## src/rtl/regfile_pkg.sv

```systemverilog
// Shared types and constants for the register-file writeback arbiter.
// Two one-entry writeback slots feed a single register-file write port.
package regfile_pkg;

    localparam int REG_COUNT = 32;
    localparam int ZERO_REG  = 31;
    localparam int DATA_W    = 64;
    localparam int REG_W     = $clog2(REG_COUNT);
    localparam int AGE_W     = 2;

    // The destination field cannot be called "reg", which is a keyword.
    typedef struct packed {
        logic [REG_W-1:0]  reg_addr;
        logic [DATA_W-1:0] data;
    } wb_req_t;

    typedef enum logic [1:0] {
        GNT_NONE = 2'd0,
        GNT_A    = 2'd1,
        GNT_B    = 2'd2
    } grant_e;

    function automatic logic [REG_COUNT-1:0] reg_onehot(input logic [REG_W-1:0] r);
        logic [REG_COUNT-1:0] v;
        v    = '0;
        v[r] = 1'b1;
        return v;
    endfunction

    function automatic logic is_zero_reg(input logic [REG_W-1:0] r);
        return r == REG_W'(ZERO_REG);
    endfunction

endpackage

```

## src/rtl/regfile_write_arbiter_wb_slot.sv

```systemverilog
// One-entry writeback buffer holding a request plus how many cycles it has waited.
// Writes aimed at the zero register are accepted but never stored.
module wb_slot
    import regfile_pkg::*;
(
    input  logic             clk,
    input  logic             reset_n,
    input  logic             i_push_valid,
    input  wb_req_t          i_push,
    input  logic             i_grant,
    output logic             o_ready,
    output logic             o_valid,
    output wb_req_t          o_req,
    output logic [AGE_W-1:0] o_age,
    output logic [REG_COUNT-1:0] o_pending
);

    logic             r_valid;
    wb_req_t          r_req;
    logic [AGE_W-1:0] r_age;
    logic             w_accept;
    logic             w_load;

    assign o_ready  = !r_valid || i_grant;
    assign w_accept = i_push_valid && o_ready;
    assign w_load   = w_accept && !is_zero_reg(i_push.reg_addr);

    // Age saturates; it only matters when both slots target the same register.
    always_ff @(posedge clk or negedge reset_n) begin
        if (!reset_n) begin
            r_valid <= 1'b0;
            r_req   <= '0;
            r_age   <= '0;
        end else if (w_load) begin
            r_valid <= 1'b1;
            r_req   <= i_push;
            r_age   <= '0;
        end else if (i_grant) begin
            r_valid <= 1'b0;
            r_age   <= '0;
        end else if (r_valid && r_age != '1) begin
            r_age   <= r_age + AGE_W'(1);
        end
    end

    assign o_valid   = r_valid;
    assign o_req     = r_req;
    assign o_age     = r_age;
    assign o_pending = r_valid ? reg_onehot(r_req.reg_addr) : '0;

endmodule

```

## src/rtl/regfile_write_arbiter.sv

```systemverilog
// Arbitrates ALU (A) and load (B) writebacks onto one register-file write port:
// round-robin between slots, with same-register writes kept in program order.
module regfile_write_arbiter
    import regfile_pkg::*;
(
    input  logic                 clk,
    input  logic                 reset_n,
    input  logic                 a_valid,
    output logic                 a_ready,
    input  logic [REG_W-1:0]     a_reg,
    input  logic [DATA_W-1:0]    a_data,
    input  logic                 b_valid,
    output logic                 b_ready,
    input  logic [REG_W-1:0]     b_reg,
    input  logic [DATA_W-1:0]    b_data,
    output logic                 regWrite,
    output logic [REG_W-1:0]     writeRegister,
    output logic [DATA_W-1:0]    writeData,
    output logic [REG_COUNT-1:0] pending
);

    localparam int N_SLOTS = 2;
    localparam int SLOT_A  = 0;
    localparam int SLOT_B  = 1;

    logic                 w_push_valid [N_SLOTS];
    wb_req_t              w_push       [N_SLOTS];
    logic                 w_slot_grant [N_SLOTS];
    logic                 w_ready      [N_SLOTS];
    logic                 w_valid      [N_SLOTS];
    wb_req_t              w_req        [N_SLOTS];
    logic [AGE_W-1:0]     w_age        [N_SLOTS];
    logic [REG_COUNT-1:0] w_pending    [N_SLOTS];

    grant_e               w_grant;
    wb_req_t              w_sel;
    logic [REG_COUNT-1:0] w_pending_or;

    logic                 r_favour_b;
    logic                 r_reg_write;
    logic [REG_W-1:0]     r_write_reg;
    logic [DATA_W-1:0]    r_write_data;

    assign w_push_valid[SLOT_A] = a_valid;
    assign w_push_valid[SLOT_B] = b_valid;
    assign w_push[SLOT_A]       = '{reg_addr: a_reg, data: a_data};
    assign w_push[SLOT_B]       = '{reg_addr: b_reg, data: b_data};
    assign w_slot_grant[SLOT_A] = (w_grant == GNT_A);
    assign w_slot_grant[SLOT_B] = (w_grant == GNT_B);

    generate
        for (genvar gi = 0; gi < N_SLOTS; gi++) begin : g_slot
            wb_slot u_slot (
                .clk          (clk),
                .reset_n      (reset_n),
                .i_push_valid (w_push_valid[gi]),
                .i_push       (w_push[gi]),
                .i_grant      (w_slot_grant[gi]),
                .o_ready      (w_ready[gi]),
                .o_valid      (w_valid[gi]),
                .o_req        (w_req[gi]),
                .o_age        (w_age[gi]),
                .o_pending    (w_pending[gi])
            );
        end
    endgenerate

    // Same destination: the older write goes first; a tie means both loaded on
    // one edge, and B goes first so that A's value is the one left in the file.
    always_comb begin
        w_grant = GNT_NONE;
        if (w_valid[SLOT_A] && w_valid[SLOT_B]) begin
            if (w_req[SLOT_A].reg_addr == w_req[SLOT_B].reg_addr) begin
                w_grant = (w_age[SLOT_A] > w_age[SLOT_B]) ? GNT_A : GNT_B;
            end else begin
                w_grant = r_favour_b ? GNT_B : GNT_A;
            end
        end else if (w_valid[SLOT_A]) begin
            w_grant = GNT_A;
        end else if (w_valid[SLOT_B]) begin
            w_grant = GNT_B;
        end
    end

    assign w_sel = (w_grant == GNT_B) ? w_req[SLOT_B] : w_req[SLOT_A];

    always_comb begin
        w_pending_or = '0;
        for (int i = 0; i < N_SLOTS; i++) begin
            w_pending_or = w_pending_or | w_pending[i];
        end
    end

    always_ff @(posedge clk or negedge reset_n) begin
        if (!reset_n) begin
            r_favour_b   <= 1'b0;
            r_reg_write  <= 1'b0;
            r_write_reg  <= '0;
            r_write_data <= '0;
        end else begin
            r_reg_write <= (w_grant != GNT_NONE);
            if (w_grant != GNT_NONE) begin
                r_write_reg  <= w_sel.reg_addr;
                r_write_data <= w_sel.data;
                r_favour_b   <= (w_grant == GNT_A);
            end
        end
    end

    assign a_ready       = w_ready[SLOT_A];
    assign b_ready       = w_ready[SLOT_B];
    assign regWrite      = r_reg_write;
    assign writeRegister = r_write_reg;
    assign writeData     = r_write_data;
    assign pending       = w_pending_or;

endmodule
```

## config.mk

```make
export PLATFORM = ihp-sg13g2
export DESIGN_NAME = regfile_write_arbiter
export DESIGN_NICKNAME = d
export VERILOG_FILES = /design/src/rtl/regfile_pkg.sv /design/src/rtl/regfile_write_arbiter_wb_slot.sv /design/src/rtl/regfile_write_arbiter.sv
export SDC_FILE = /design/constraint.sdc
export NUM_CORES = 1
export LEC_CHECK = 0
export BUFFER_PORTS_ARGS = -buffer_cell sg13g2_buf_2
export CORE_MARGIN = 30
export CORE_UTILIZATION = 55
export DETAILED_ROUTE_END_ITERATION = 12
export MAX_ROUTING_LAYER = Metal4
export PLACE_DENSITY = 0.84
export SLEW_MARGIN = 20
export SYNTH_ARGS = -nofsm -noshare
export SYNTH_HDL_FRONTEND = slang
export SYNTH_SLANG_ARGS = --single-unit
```

## constraint.sdc

```tcl
create_clock -name clk -period 1.9 [get_ports clk]
set_clock_uncertainty 0.2 [all_clocks]
set_input_delay 0.38 -clock clk [delete_from_list [all_inputs] [get_ports clk]]
set_output_delay 0.38 -clock clk [all_outputs]
set_load 0.01 [all_outputs]
```

Yosys cells after proc, flatten, opt, wreduce, memory -nomap -nowiden
Cells that the tools add are included.
Cells by class
  muxes and demuxes: 23
  equality and inequality tests: 7
  reductions and logical operators: 20
  bitwise logic cells: 1
  magnitude comparators: 5
  add/sub/neg operators: 2
Operator list (number)
  two-way mux 69 bit: 1
  two-way mux 32 bit: 2
  bitwise OR 32 bit: 1
  two-way mux 2 bit: 12
  < comparator 5 x 6 -> 1 bit, second input constant: 2
  demux 1 bit (select 5 bit): 2
  equality test 5 bit, second input constant: 2
  greater-or-equal comparator 5 x 1 -> 1 bit, second input constant: 2
  logical AND 1 bit: 9
  two-way mux 1 bit: 6
  nonzero test 2 bit: 3
  nonzero test 3 bit: 2
  equality test 5 bit: 1
  adder 2 x 1 -> 2 bit, second input constant: 2
  zero test 1 bit: 4
  inequality test 2 bit, second input constant: 2
  equality test 2 x 1 -> 1 bit, second input constant: 1
  equality test 2 bit, second input constant: 1
  greater-than comparator 2 bit: 1
  logical OR 1 bit: 2
Storage, ports and cells
  word-level logic and storage cells: 70
  flip-flop bits (word level): 215
  output and inout port bits: 104

Longest topological paths before layout
Gate-level depths: netlist of run 1.
  depth after elaboration: 9
  mapped depth: 12
  mapped depth without buffers: 6

Cells and area by module
Synthesis of run 1 repeated with hierarchy kept, for this count alone.
Second synthesis, totals
  cell total of the unflattened synthesis: 995
  area total of the unflattened synthesis: 19364.4 um^2
Modules (own cells, without submodules)
  regfile_write_arbiter: seq. area each 3478.2 um^2, cells each 528, area an instance 8222.3 um^2, instances 1
  wb_slot at g_slot[0].u_slot: seq. area each 3527.2 um^2, cells each 234, area an instance 5573.8 um^2, instances 1
  wb_slot at g_slot[1].u_slot: seq. area each 3527.2 um^2, cells each 233, area an instance 5568.3 um^2, instances 1

Worst setup path after synthesis of run 1
No wires, ideal clock.
  path kind: register to register
  from: register g_slot[1].u_slot.r_req (netlist bit g_slot[1].u_slot.o_req[64])
  to: register r_write_data[42] (netlist: writeData[42])
  library setup time: 0.122 ns
  path slack: 0.315 ns
  cell stages (with the launch flop): 13
  clock period less this slack: 1.585 ns
  data arrival time: 1.263 ns
  cell sequence: dfrbpq_1 buf_8 xor2_1 nor3_2 and4_1 buf_2 o21ai_1 buf_4 and2_1 buf_8 buf_16 buf_16 a21oi_2
Between the ends
  cells in the longest elaborated chain, start to end: 5
  elaborated cells on any way between the ends: 6
  classes of those cells: 2 x eq/ne; 3 x mux; 1 x reduce/logical
RTL lines
  start, declared: RTL line regfile_write_arbiter_wb_slot.sv:19  | wb_req_t r_req;
  start signal, assigned: RTL line regfile_write_arbiter_wb_slot.sv:36  | r_req <= i_push;
  equality test 5 bit *: RTL line regfile_write_arbiter.sv:73  | if (w_req[SLOT_A].reg_addr == w_req[SLOT_B].reg_addr) begin
  two-way mux 2 bit *: RTL line regfile_write_arbiter.sv:73
  two-way mux 2 bit *: RTL line regfile_write_arbiter.sv:72  | if (w_valid[SLOT_A] && w_valid[SLOT_B]) begin
  equality test 2 bit: RTL line regfile_write_arbiter.sv:85  | assign w_sel = (w_grant == GNT_B) ? w_req[SLOT_B] : w_req[SLOT_A];
  two-way mux 69 bit: RTL line regfile_write_arbiter.sv:85
  end signal, assigned: RTL line regfile_write_arbiter.sv:104  | r_write_data <= w_sel.data;
  end, declared: RTL line regfile_write_arbiter.sv:42  | logic [DATA_W-1:0] r_write_data;
Every way passes the cells marked *; elsewhere a longest branch is shown, timed or not.
A chain may end at the register's enable or synchronous reset.

Worst setup path in the final report of run 1
  from: register g_slot[1].u_slot.r_req (netlist bit g_slot[1].u_slot.o_req[64])
  to: output port a_ready
Between the ends
  cells in the longest elaborated chain, start to end: 5
RTL lines
  equality test 5 bit: RTL line regfile_write_arbiter.sv:73
  two-way mux 2 bit: RTL line regfile_write_arbiter.sv:73
  two-way mux 2 bit: RTL line regfile_write_arbiter.sv:72
  equality test 2 x 1 -> 1 bit: RTL line regfile_write_arbiter.sv:48  | assign w_slot_grant[SLOT_A] = (w_grant == GNT_A);
  logical OR 1 bit: RTL line regfile_write_arbiter_wb_slot.sv:24  | assign o_ready = !r_valid || i_grant;
  end, declared: RTL line regfile_write_arbiter.sv:9  | output logic a_ready,
No other way between the ends.

==> results of run 1 <==
## worst max path at each step
stage                                     startpoint                          to  slack [ns]  cells after the start
after global routing      g_slot[1].u_slot.o_req[64]                     b_ready       -0.02                      6
final                     g_slot[1].u_slot.o_req[64]                     a_ready        0.07                      6
after CTS                 g_slot[1].u_slot.o_req[67]                  pending[8]       -0.04                      6
after global placement    g_slot[0].u_slot.o_req[66]  g_slot[0].u_slot.o_req[33]        0.20                      8
after detailed placement  g_slot[0].u_slot.o_req[66]  g_slot[1].u_slot.o_req[25]        0.11                      8
after floorplan           g_slot[1].u_slot.o_req[64]               writeData[42]        0.32                     12
## state kept, by name (all words and copies together) (netlist names)
| name | cells |
|---|---|
| writeData | 64 |
| g_slot.u_slot.o_req | 138 |
| g_slot.u_slot.o_age | 4 |
| g_slot.u_slot.o_valid | 2 |
| r_favour_b | 1 |
| writeRegister | 5 |
| regWrite | 1 |
## what timing repair did
action,4_1_cts,5_1_grt
setup endpoints to repair,19,132
gates resized for setup,4,36
pin swaps,3,9
setup buffers,2,13
## power breakdown
part / internal [mW] / switching [mW]
clock network: 2.32 / 1.27
logic: 2.32 / 2.29
registers: 8.31 / 0.711
## synth_stat cells
library cell  instances  share of area [%]
nor3_1                7               0.33
a21o_1                3               0.20
nand3_1              16               0.77
dfrbpq_1            215                 56
and4_1                1              0.077
buf_8                16                2.0
and2_1                4               0.19
nand2b_1             11               0.53
a22oi_1               9               0.51
or2_1                68                3.3
a21oi_1              59                2.8
a21oi_2              12               0.92
xor2_1                5               0.38
inv_1                84                2.4
o21ai_1             104                5.0
nor3_2                2               0.17
mux2_1              201                 19
nand4_1               3               0.17
buf_1                23               0.88
nand2_1              34                1.3
nor2_2                2               0.11
nor2b_1               5               0.24
and3_1                1              0.067
buf_16                4               0.96
nor2_1               11               0.42
buf_2                10               0.48
buf_4                14                1.1
## cell type report
class	count	area, µm²	share of cell area [%]
Clock inverter	1	5.44	0.0237
Timing Repair Buffer	391	3580	15.6
Clock buffer	33	1390	6.03
Inverter	84	464	2.02
Sequential cell	215	10500	45.8
Multi-Input combinational cell	558	7030	30.5
## kinds of logic after synthesis
kind of cell,Yosys count,synth area share [%]
xor gates and xnor gates,5,0.383
DFF,215,55.5
and+or+nand+nor,165,7.63
buffers and inverters,151,7.79
AOI/OAI and AO/OA,187,9.43
muxes,201,19.2
## routing by layer
| metal | up-vias | GRT usage, % |
|---|---|---|
| Metal1 | 4029 | - |
| Metal2 | 3726 | 23.7 |
| Metal3 | 188 | 13.7 |
| Metal4 | 0 | 0.334 |
| Metal5 | - | - |
## worst max-delay path, delay by kind of cell, from the launching register on
family	cells	cell delay (ns)
buffers and inverters	2	0.14
XOR/XNOR	1	0.12
AO/OA/AOI/OAI	1	0.15
flip-flops	1	0.19
AND/OR/NAND/NOR	2	0.35
==> run_results.csv, run 1 <==
group,metric,value,unit
detailed_routing,wl_metal2,24.0,mm
finish,final_area,23000,µm²
detailed_routing,wl_metal3,18.3,mm
clock_network,cts_sinks,215,
synthesis,synth.cell_area,19000,µm²
timing,fin_hold_ws,0.0651,ns
synthesis,synth_seq_area_share,55.5,%
die,die_h,246,µm
placement,io_buffers,245,
synthesis,ys_ff_latch,215,
die,core_area,34300,µm²
power_and_ir_drop,ir_drop,8.79,mV
placement,place_ws,0.107,ns
detailed_routing,ant_nets,0,
timing,fmax,547,MHz
hold_path,whs_path_depth,2,
timing,slew_violations,0,
clock_network,cts_htree_levels,2,
synthesis,synth_fp_nets,1066,
finish,drive_gt1_share,28.5,%
detailed_routing,top_layer_used,"Metal4",
clock_network,cts-hold-fix-buffers,0,
timing,hold_viol,0,
timing,drv_fanout,0,
hold_path,hp-start,"b_data[3]",
outcome,status,"finished, final reports clean",
worst_setup_path,path_cells,"xor2_1 > nor3_2 > nand4_1 > a21oi_2 > inv_2 > buf_2",
power_and_ir_drop,power_density,749,nW/µm²
worst_setup_path,cp-end-kind,"output port",
worst_setup_path,r2r_cells,9,
global_route,antenna_found_initial,0,
global_route,track_usage,12.7,%
worst_setup_path,crit_type,"flip-flop to output port",
hold_path,hp-class,"input port to flip-flop",
die,dieArea,60400,µm²
timing,finalSetupViolCount,0,
timing,layout_min_cycle_time,1.83,ns
detailed_routing,wl_metal4,1.30,mm
worst_setup_path,r2r_slack,0.08,ns
die,nWellTaps,0,
placement,place_inst,1233,
timing,post-route-period-util,96.3,%
placement,place_hpwl,34.3,mm
finish,diodes,0,
timing,fin_setup_tns,0,ns
finish,fin_util,67.0,%
die,rows,49,
finish,num-nets-final,1424,
power_and_ir_drop,total_power,17.2,mW
worst_setup_path,worstPathArrival,1.25,ns
timing,setup_slack,0.0702,ns
placement,placed_area,21300,µm²
worst_setup_path,worstSetupStartpointType,"flip-flop",
timing,relSlewSlack,89.6,%
finish,final_common_cell,"buf_2",
finish,area_delta_synth_final,21.3,%
worst_setup_path,crit_path_max_fanout,4,
detailed_routing,vias_per_cell,6.20,
timing,tightest_slew,0.261,ns
global_route,grt_overflow,0,
clock_network,clock_path_buffers,3,
detailed_routing,first_pass_iters,7,
clock_network,cts.clk_slew.worst_paths,0.03,ns
timing,rsz0062_at_grt,"true",
detailed_routing,drtIter0Drc,451,
die,start_util,55.3,%
detailed_routing,wl,43.6,mm
clock_network,cts_tree,"done",
detailed_routing,dr_total_vias,7943,
global_route,grt_pass1_vias,8419,
worst_setup_path,r2r_start,"g_slot[1].u_slot.o_req[64]",
job,max-cap-violations,0,
worst_setup_path,critPathMaxStageDelay,0.19,ns
finish,mostFrequentLayoutCells,"buf_2 (272), dfrbpq_1 (208), mux2_1 (201), o21ai_1 (104), buf_1 (100)",
worst_setup_path,critPathSlowestCell,"dfrbpq_2",
clock_network,clk_latency,0.30,ns
synthesis,ys_warn_count,1,
detailed_routing,avgRoutedWirePerCell,34.0,µm
die,ioPinCount,246,
clock_network,clockRootBuffer,"buf_8",
global_route,grt_max_degree,9,
placement,gp_congestion,0.704,
worst_setup_path,worstPathRequired,1.32,ns
finish,fillCellCount,1527,
synthesis,synth_cells,924,
detailed_routing,drc_errors,0,
finish,instances_no_fill,1282,
clock_network,numCtsBuffers,32,
worst_setup_path,timing.rr.end,"g_slot[0].u_slot.o_req[13]",
hold_path,min_to,"g_slot[1].u_slot.o_req[3]",
global_route,grt_first_pass_wirelength,64.2,mm
synthesis,synthDistinctLibCells,27,
power_and_ir_drop,p_leak,902,nW
die,die_width,246,µm
synthesis,avgSynthCellArea,20.5,µm²
(Power assumes the default switching activity.)
==> run 2, diff against run 1 <==
--- a/config.mk
+++ b/config.mk
@@ -8,6 +8,7 @@
 export BUFFER_PORTS_ARGS = -buffer_cell sg13g2_buf_2
 export CORE_MARGIN = 30
 export CORE_UTILIZATION = 55
+export CTS_BUF_LIST = sg13g2_buf_16
 export DETAILED_ROUTE_END_ITERATION = 12
 export MAX_ROUTING_LAYER = Metal4
 export PLACE_DENSITY = 0.84
==> run 2 against run 1 <==
Effect of this change: setup slack better by 0.030 ns; critical path type unchanged; cell count is 0.31% lower; worst hold slack better by 0.016 ns; largest power group unchanged; critical endpoint is now pending[22]; largest cell class unchanged; highest routed layer unchanged.
==> run_results.csv, run 2 (synthesized netlist as in run 1, its figures left out) <==
group,metric,value,unit
hold_path,hp-class,"flip-flop to flip-flop",
clock_network,clk_latency,0.25,ns
timing,tightest_slew,0.275,ns
finish,mostFrequentLayoutCells,"buf_2 (264), dfrbpq_1 (213), mux2_1 (201), buf_1 (106), o21ai_1 (104)",
finish,area_delta_synth_final,21.3,%
global_route,grt_max_degree,9,
global_route,grt_pass1_vias,8410,
timing,slew_violations,0,
placement,place_hpwl,34.3,mm
power_and_ir_drop,clkPwrFrac,21.9,%
detailed_routing,wl_metal4,1.77,mm
detailed_routing,wl,43.3,mm
power_and_ir_drop,p_int,13.1,mW
worst_setup_path,crit_path_max_fanout,6,
detailed_routing,first_pass_iters,5,
clock_network,cts.clk_slew.worst_paths,0.02,ns
placement,placed_area,21300,µm²
finish,drive_gt1_share,26.8,%
die,die_width,246,µm
timing,hold_viol,0,
placement,place_inst,1233,
timing,fmax,555,MHz
detailed_routing,dr_total_vias,7960,
timing,drv_fanout,0,
power_and_ir_drop,ir_drop,8.82,mV
detailed_routing,ant_nets,0,
job,max-cap-violations,0,
clock_network,clockRootBuffer,"buf_16",
timing,post-route-period-util,94.8,%
worst_setup_path,critPathSlowestCell,"dfrbpq_1",
timing,fin_setup_tns,0,ns
power_and_ir_drop,seq_power_share,51.9,%
placement,gp_congestion,0.704,
finish,final_common_cell,"buf_2",
finish,largest_reg_flops,138,
die,core_area,34300,µm²
clock_network,clock_path_buffers,3,
timing,finalSetupViolCount,0,
power_and_ir_drop,p_sw_share,24.5,%
detailed_routing,avgRoutedWirePerCell,33.9,µm
power_and_ir_drop,switching_power,4.25,mW
detailed_routing,wl_metal3,18.2,mm
finish,num-nets-final,1420,
detailed_routing,vias_per_cell,6.23,
die,nWellTaps,0,
power_and_ir_drop,comb_power_share,26.2,%
power_and_ir_drop,p_leak,902,nW
placement,place_ws,0.107,ns
die,dieArea,60400,µm²
worst_setup_path,cp_top_family,"buffers and inverters",
worst_setup_path,r2r_start,"g_slot[1].u_slot.o_req[64]",
die,die_h,246,µm
worst_setup_path,critPathLaunch,"g_slot[1].u_slot.o_req[66]",
detailed_routing,drtIter0Drc,480,
outcome,status,"finished, final reports clean",
global_route,grt_first_pass_wirelength,64.0,mm
placement,io_buffers,245,
worst_setup_path,worstSetupStartpointType,"flip-flop",
clock_network,numCtsBuffers,32,
timing,setup_slack,0.0997,ns
die,ioPinCount,246,
worst_setup_path,worstPathRequired,1.32,ns
worst_setup_path,cp-end-kind,"output port",
worst_setup_path,critPathMaxStageDelay,0.19,ns
finish,instances_no_fill,1278,
finish,final_area,23000,µm²
die,rows,49,
clock_network,cts_tree,"done",
worst_setup_path,path_cells,"buf_1 > inv_2 > nor2_1 > nand3_1 > o21ai_1 > buf_2",
finish,diodes,0,
detailed_routing,drc_errors,0,
worst_setup_path,worstPathArrival,1.22,ns
timing,layout_min_cycle_time,1.80,ns
timing,relSlewSlack,89.0,%
global_route,track_usage,12.7,%
global_route,grt_overflow,0,
hold_path,hp-start,"g_slot[0].u_slot.o_req[62]",
die,start_util,55.3,%
worst_setup_path,critPathBufInv,3,
clock_network,cts_htree_levels,2,
clock_network,cts-hold-fix-buffers,0,
global_route,antenna_found_initial,0,
worst_setup_path,crit_type,"flip-flop to output port",
detailed_routing,wl_metal2,23.4,mm
clock_network,cts_sinks,215,
power_and_ir_drop,power_density,755,nW/µm²
run 2: cell count changes in the layout (fill, tap and decap cells not counted), sizes merged:
cell  previous run  this run
buf            424       420
run 2: metrics by stage:
| step | hold slack (ns) | util, % | power, mW |
|---|---|---|---|
| after floorplan | 0.0647 | - | 11.9 |
| after global placement | 0.0701 | 62.2 | 13.3 |
| after detailed placement | 0.0735 | 62.2 | 13.5 |
| after CTS | 0.0774 | 66.6 | 17.4 |
| after global routing | 0.0805 | 67.1 | 18.1 |
| final | 0.0811 | 67.1 | 17.4 |
run 2: final cells by class:
cell class / instances / area, µm²
inverters: 84 / 461
repair buffers: 387 / 3510
clock buffers: 33 / 1500
clock inverters: 1 / 5.44
flip-flops and latches: 215 / 10500
fillers: 1527 / 11300
multi-input cells: 558 / 7000
run 2: routing by layer:
metal	track usage, %	part of all wire (%)
Metal2	23.6	54
Metal4	0.284	4.1
Metal5	-	0
Metal3	13.8	42
run 2: worst paths after layout:
path	to	slack (ns)	cells past startpoint
min in group asynchronous	g_slot[1].u_slot.o_req[25]	0.30	2
worst max register to register	g_slot[1].u_slot.o_req[31]	0.13	8
worst max-delay path	pending[22]	0.1	6
worst min register to register	writeData[62]	0.08	2
worst min-delay path	writeData[62]	0.08	2
max in group asynchronous	g_slot[1].u_slot.o_req[50]	0.73	4
run 2: power by group through the flow:
stage                     registers [mW]  clock network (mW)  logic [mW]
after global placement              8.99                   0        4.31
after floorplan                     8.93                   0        3.00
after global routing                9.15                3.99        4.98
final                               9.01                3.81        4.55
after CTS                           9.02                3.84        4.52
after detailed placement            9.04                   0        4.46
run 2: repair_timing:
item	in CTS	in global routing
pin swaps	0	8
setup buffers	0	11
gates resized for setup	2	13
endpoints found under the setup margin	2	50
run 2: tightest hold or removal path: stages (launching register included):
cell,delay (ns)
dfrbpq_1,0.17
inv_1,0.03
a21oi_1,0.05
==> run 3, diff against run 2 <==
--- a/config.mk
+++ b/config.mk
@@ -7,11 +7,12 @@
 export LEC_CHECK = 0
 export BUFFER_PORTS_ARGS = -buffer_cell sg13g2_buf_2
 export CORE_MARGIN = 30
-export CORE_UTILIZATION = 55
+export CORE_UTILIZATION = 45
 export CTS_BUF_LIST = sg13g2_buf_16
 export DETAILED_ROUTE_END_ITERATION = 12
 export MAX_ROUTING_LAYER = Metal4
-export PLACE_DENSITY = 0.84
+export PLACE_DENSITY = 0.71
+export REMOVE_ABC_BUFFERS = 1
 export SLEW_MARGIN = 20
 export SYNTH_ARGS = -nofsm -noshare
 export SYNTH_HDL_FRONTEND = slang
==> run 3 against run 2 <==
Effect of this change: count of clock-buffer cells in the layout did not move; setup slack got worse by 0.025 ns; sequential share of layout area barely moved; sequential power barely moved; clock power barely moved; critical path depth did not move; wire length barely moved; register-to-register slack got worse by 0.03 ns; first-iteration DRC count fell by 34%; cell count barely moved; via count fell by 3.7%.
==> run_results.csv, run 3 (synthesized netlist as in run 1, its figures left out) <==
group,metric,value,unit
worst_setup_path,r2r_start,"g_slot[0].u_slot.o_req[64]",
global_route,grt_first_pass_wirelength,63.7,mm
detailed_routing,first_pass_iters,6,
detailed_routing,vias_per_cell,6.00,
placement,place_inst,1238,
die,dieArea,70400,µm²
worst_setup_path,critPathLaunch,"g_slot[1].u_slot.o_valid",
power_and_ir_drop,power_density,753,nW/µm²
detailed_routing,drc_errors,0,
finish,final_common_cell,"buf_2",
placement,gp_congestion,0.741,
finish,final_area,23000,µm²
worst_setup_path,worstPathRequired,1.32,ns
timing,fmax,548,MHz
clock_network,cts.clk_slew.worst_paths,0.02,ns
timing,fin_hold_ws,0.0815,ns
power_and_ir_drop,p_leak,1350,nW
finish,seq_area,10500,µm²
worst_setup_path,r2r_cells,8,
finish,fillCellCount,2210,
clock_network,clk_latency,0.25,ns
timing,fin_setup_tns,0,ns
worst_setup_path,crit_path_max_fanout,8,
global_route,antenna_found_initial,0,
timing,finalSetupViolCount,0,
timing,setup_slack,0.0750,ns
outcome,status,"finished, final reports clean",
die,core_area,41800,µm²
job,max-cap-violations,0,
power_and_ir_drop,ir_drop,8.42,mV
finish,area_delta_synth_final,21.3,%
timing,relSlewSlack,87.8,%
global_route,track_usage,11.0,%
global_route,grt_max_degree,9,
clock_network,cts_sinks,215,
worst_setup_path,cp-end-kind,"output port",
die,nWellTaps,0,
finish,mostFrequentLayoutCells,"buf_2 (275), dfrbpq_1 (213), mux2_1 (201), o21ai_1 (104), buf_1 (96)",
hold_path,hp-class,"flip-flop to flip-flop",
finish,multi_input_area,7020,µm²
detailed_routing,dr_total_vias,7668,
finish,num-nets-final,1419,
worst_setup_path,timing.rr.end,"g_slot[1].u_slot.o_req[59]",
placement,place_hpwl,35.0,mm
worst_setup_path,r2r_slack,0.10,ns
finish,drive_gt1_share,28.0,%
power_and_ir_drop,total_power,17.3,mW
detailed_routing,wl_metal3,21.5,mm
clock_network,numCtsBuffers,32,
die,ioPinCount,246,
timing,post-route-period-util,96.1,%
global_route,grt_pass1_vias,8607,
worst_setup_path,worstPathArrival,1.25,ns
timing,tightest_slew,0.307,ns
finish,instances_no_fill,1277,
timing,hold_viol,0,
timing,layout_min_cycle_time,1.83,ns
timing,slew_violations,0,
die,start_util,45.3,%
finish,fin_util,55.0,%
die,rows,54,
timing,rsz0062_at_grt,"true",
detailed_routing,wl_metal4,543,µm
clock_network,cts_htree_levels,2,
detailed_routing,avgRoutedWirePerCell,33.9,µm
detailed_routing,drtIter0Drc,317,
clock_network,cts-hold-fix-buffers,0,
detailed_routing,wl_metal2,21.3,mm
worst_setup_path,endpoint,"pending[22]",
global_route,grt_overflow,0,
clock_network,clock_path_buffers,3,
detailed_routing,ant_nets,0,
timing,drv_fanout,0,
placement,io_buffers,245,
clock_network,cts_tree,"done",
worst_setup_path,worstSetupStartpointType,"flip-flop",
placement,place_ws,0.119,ns
finish,diodes,0,
clock_network,clockRootBuffer,"buf_16",
die,die_h,265,µm
finish,largest_reg_flops,138,
die,die_width,265,µm
placement,placed_area,21400,µm²
detailed_routing,wl,43.3,mm
worst_setup_path,crit_type,"flip-flop to output port",
run 3: layout make-up:
cell class	instances	area share [%]
sequential	215	45.8
multi-input combinational	558	30.5
timing repair buffer	386	15.1
clock buffer	33	6.51
inverter	84	2.02
clock inverter	1	0.0237
run 3: where the power goes:
part           total, mW  switching [mW]  internal, mW
Combinational       4.52            2.23          2.29
Sequential          8.99           0.680          8.31
Clock               3.83            1.30          2.53
run 3: layer usage:
metal	part of all wire, %	track usage, %
Metal5	0	-
Metal4	1.3	0.0248
Metal3	50	14.2
Metal2	49	18.0
run 3: repair_timing:
item	CTS	global route
pin swaps	1	6
setup endpoints to repair	4	26
setup buffers	0	5
gates resized for setup	2	18
run 3: worst min path at each step:
stage / startpoint / to / slack (ns) / cells after the start
floorplan: g_slot[0].u_slot.o_req[0] / writeData[0] / 0.06 / 2
global placement: g_slot[0].u_slot.o_req[4] / writeData[4] / 0.07 / 2
detailed placement: g_slot[0].u_slot.o_req[41] / writeData[41] / 0.08 / 2
CTS: g_slot[0].u_slot.o_req[41] / writeData[41] / 0.09 / 2
global route: b_data[42] / g_slot[1].u_slot.o_req[42] / 0.09 / 2
finish: g_slot[0].u_slot.o_req[17] / writeData[17] / 0.08 / 2
run 3: worst max-delay path, stage by stage, from the launching register on:
cell	delay, ns
dfrbpq_1	0.25
buf_1	0.16
nand2_1	0.10
nor2_2	0.18
nand3_1	0.13
o21ai_1	0.07
buf_2	0.12
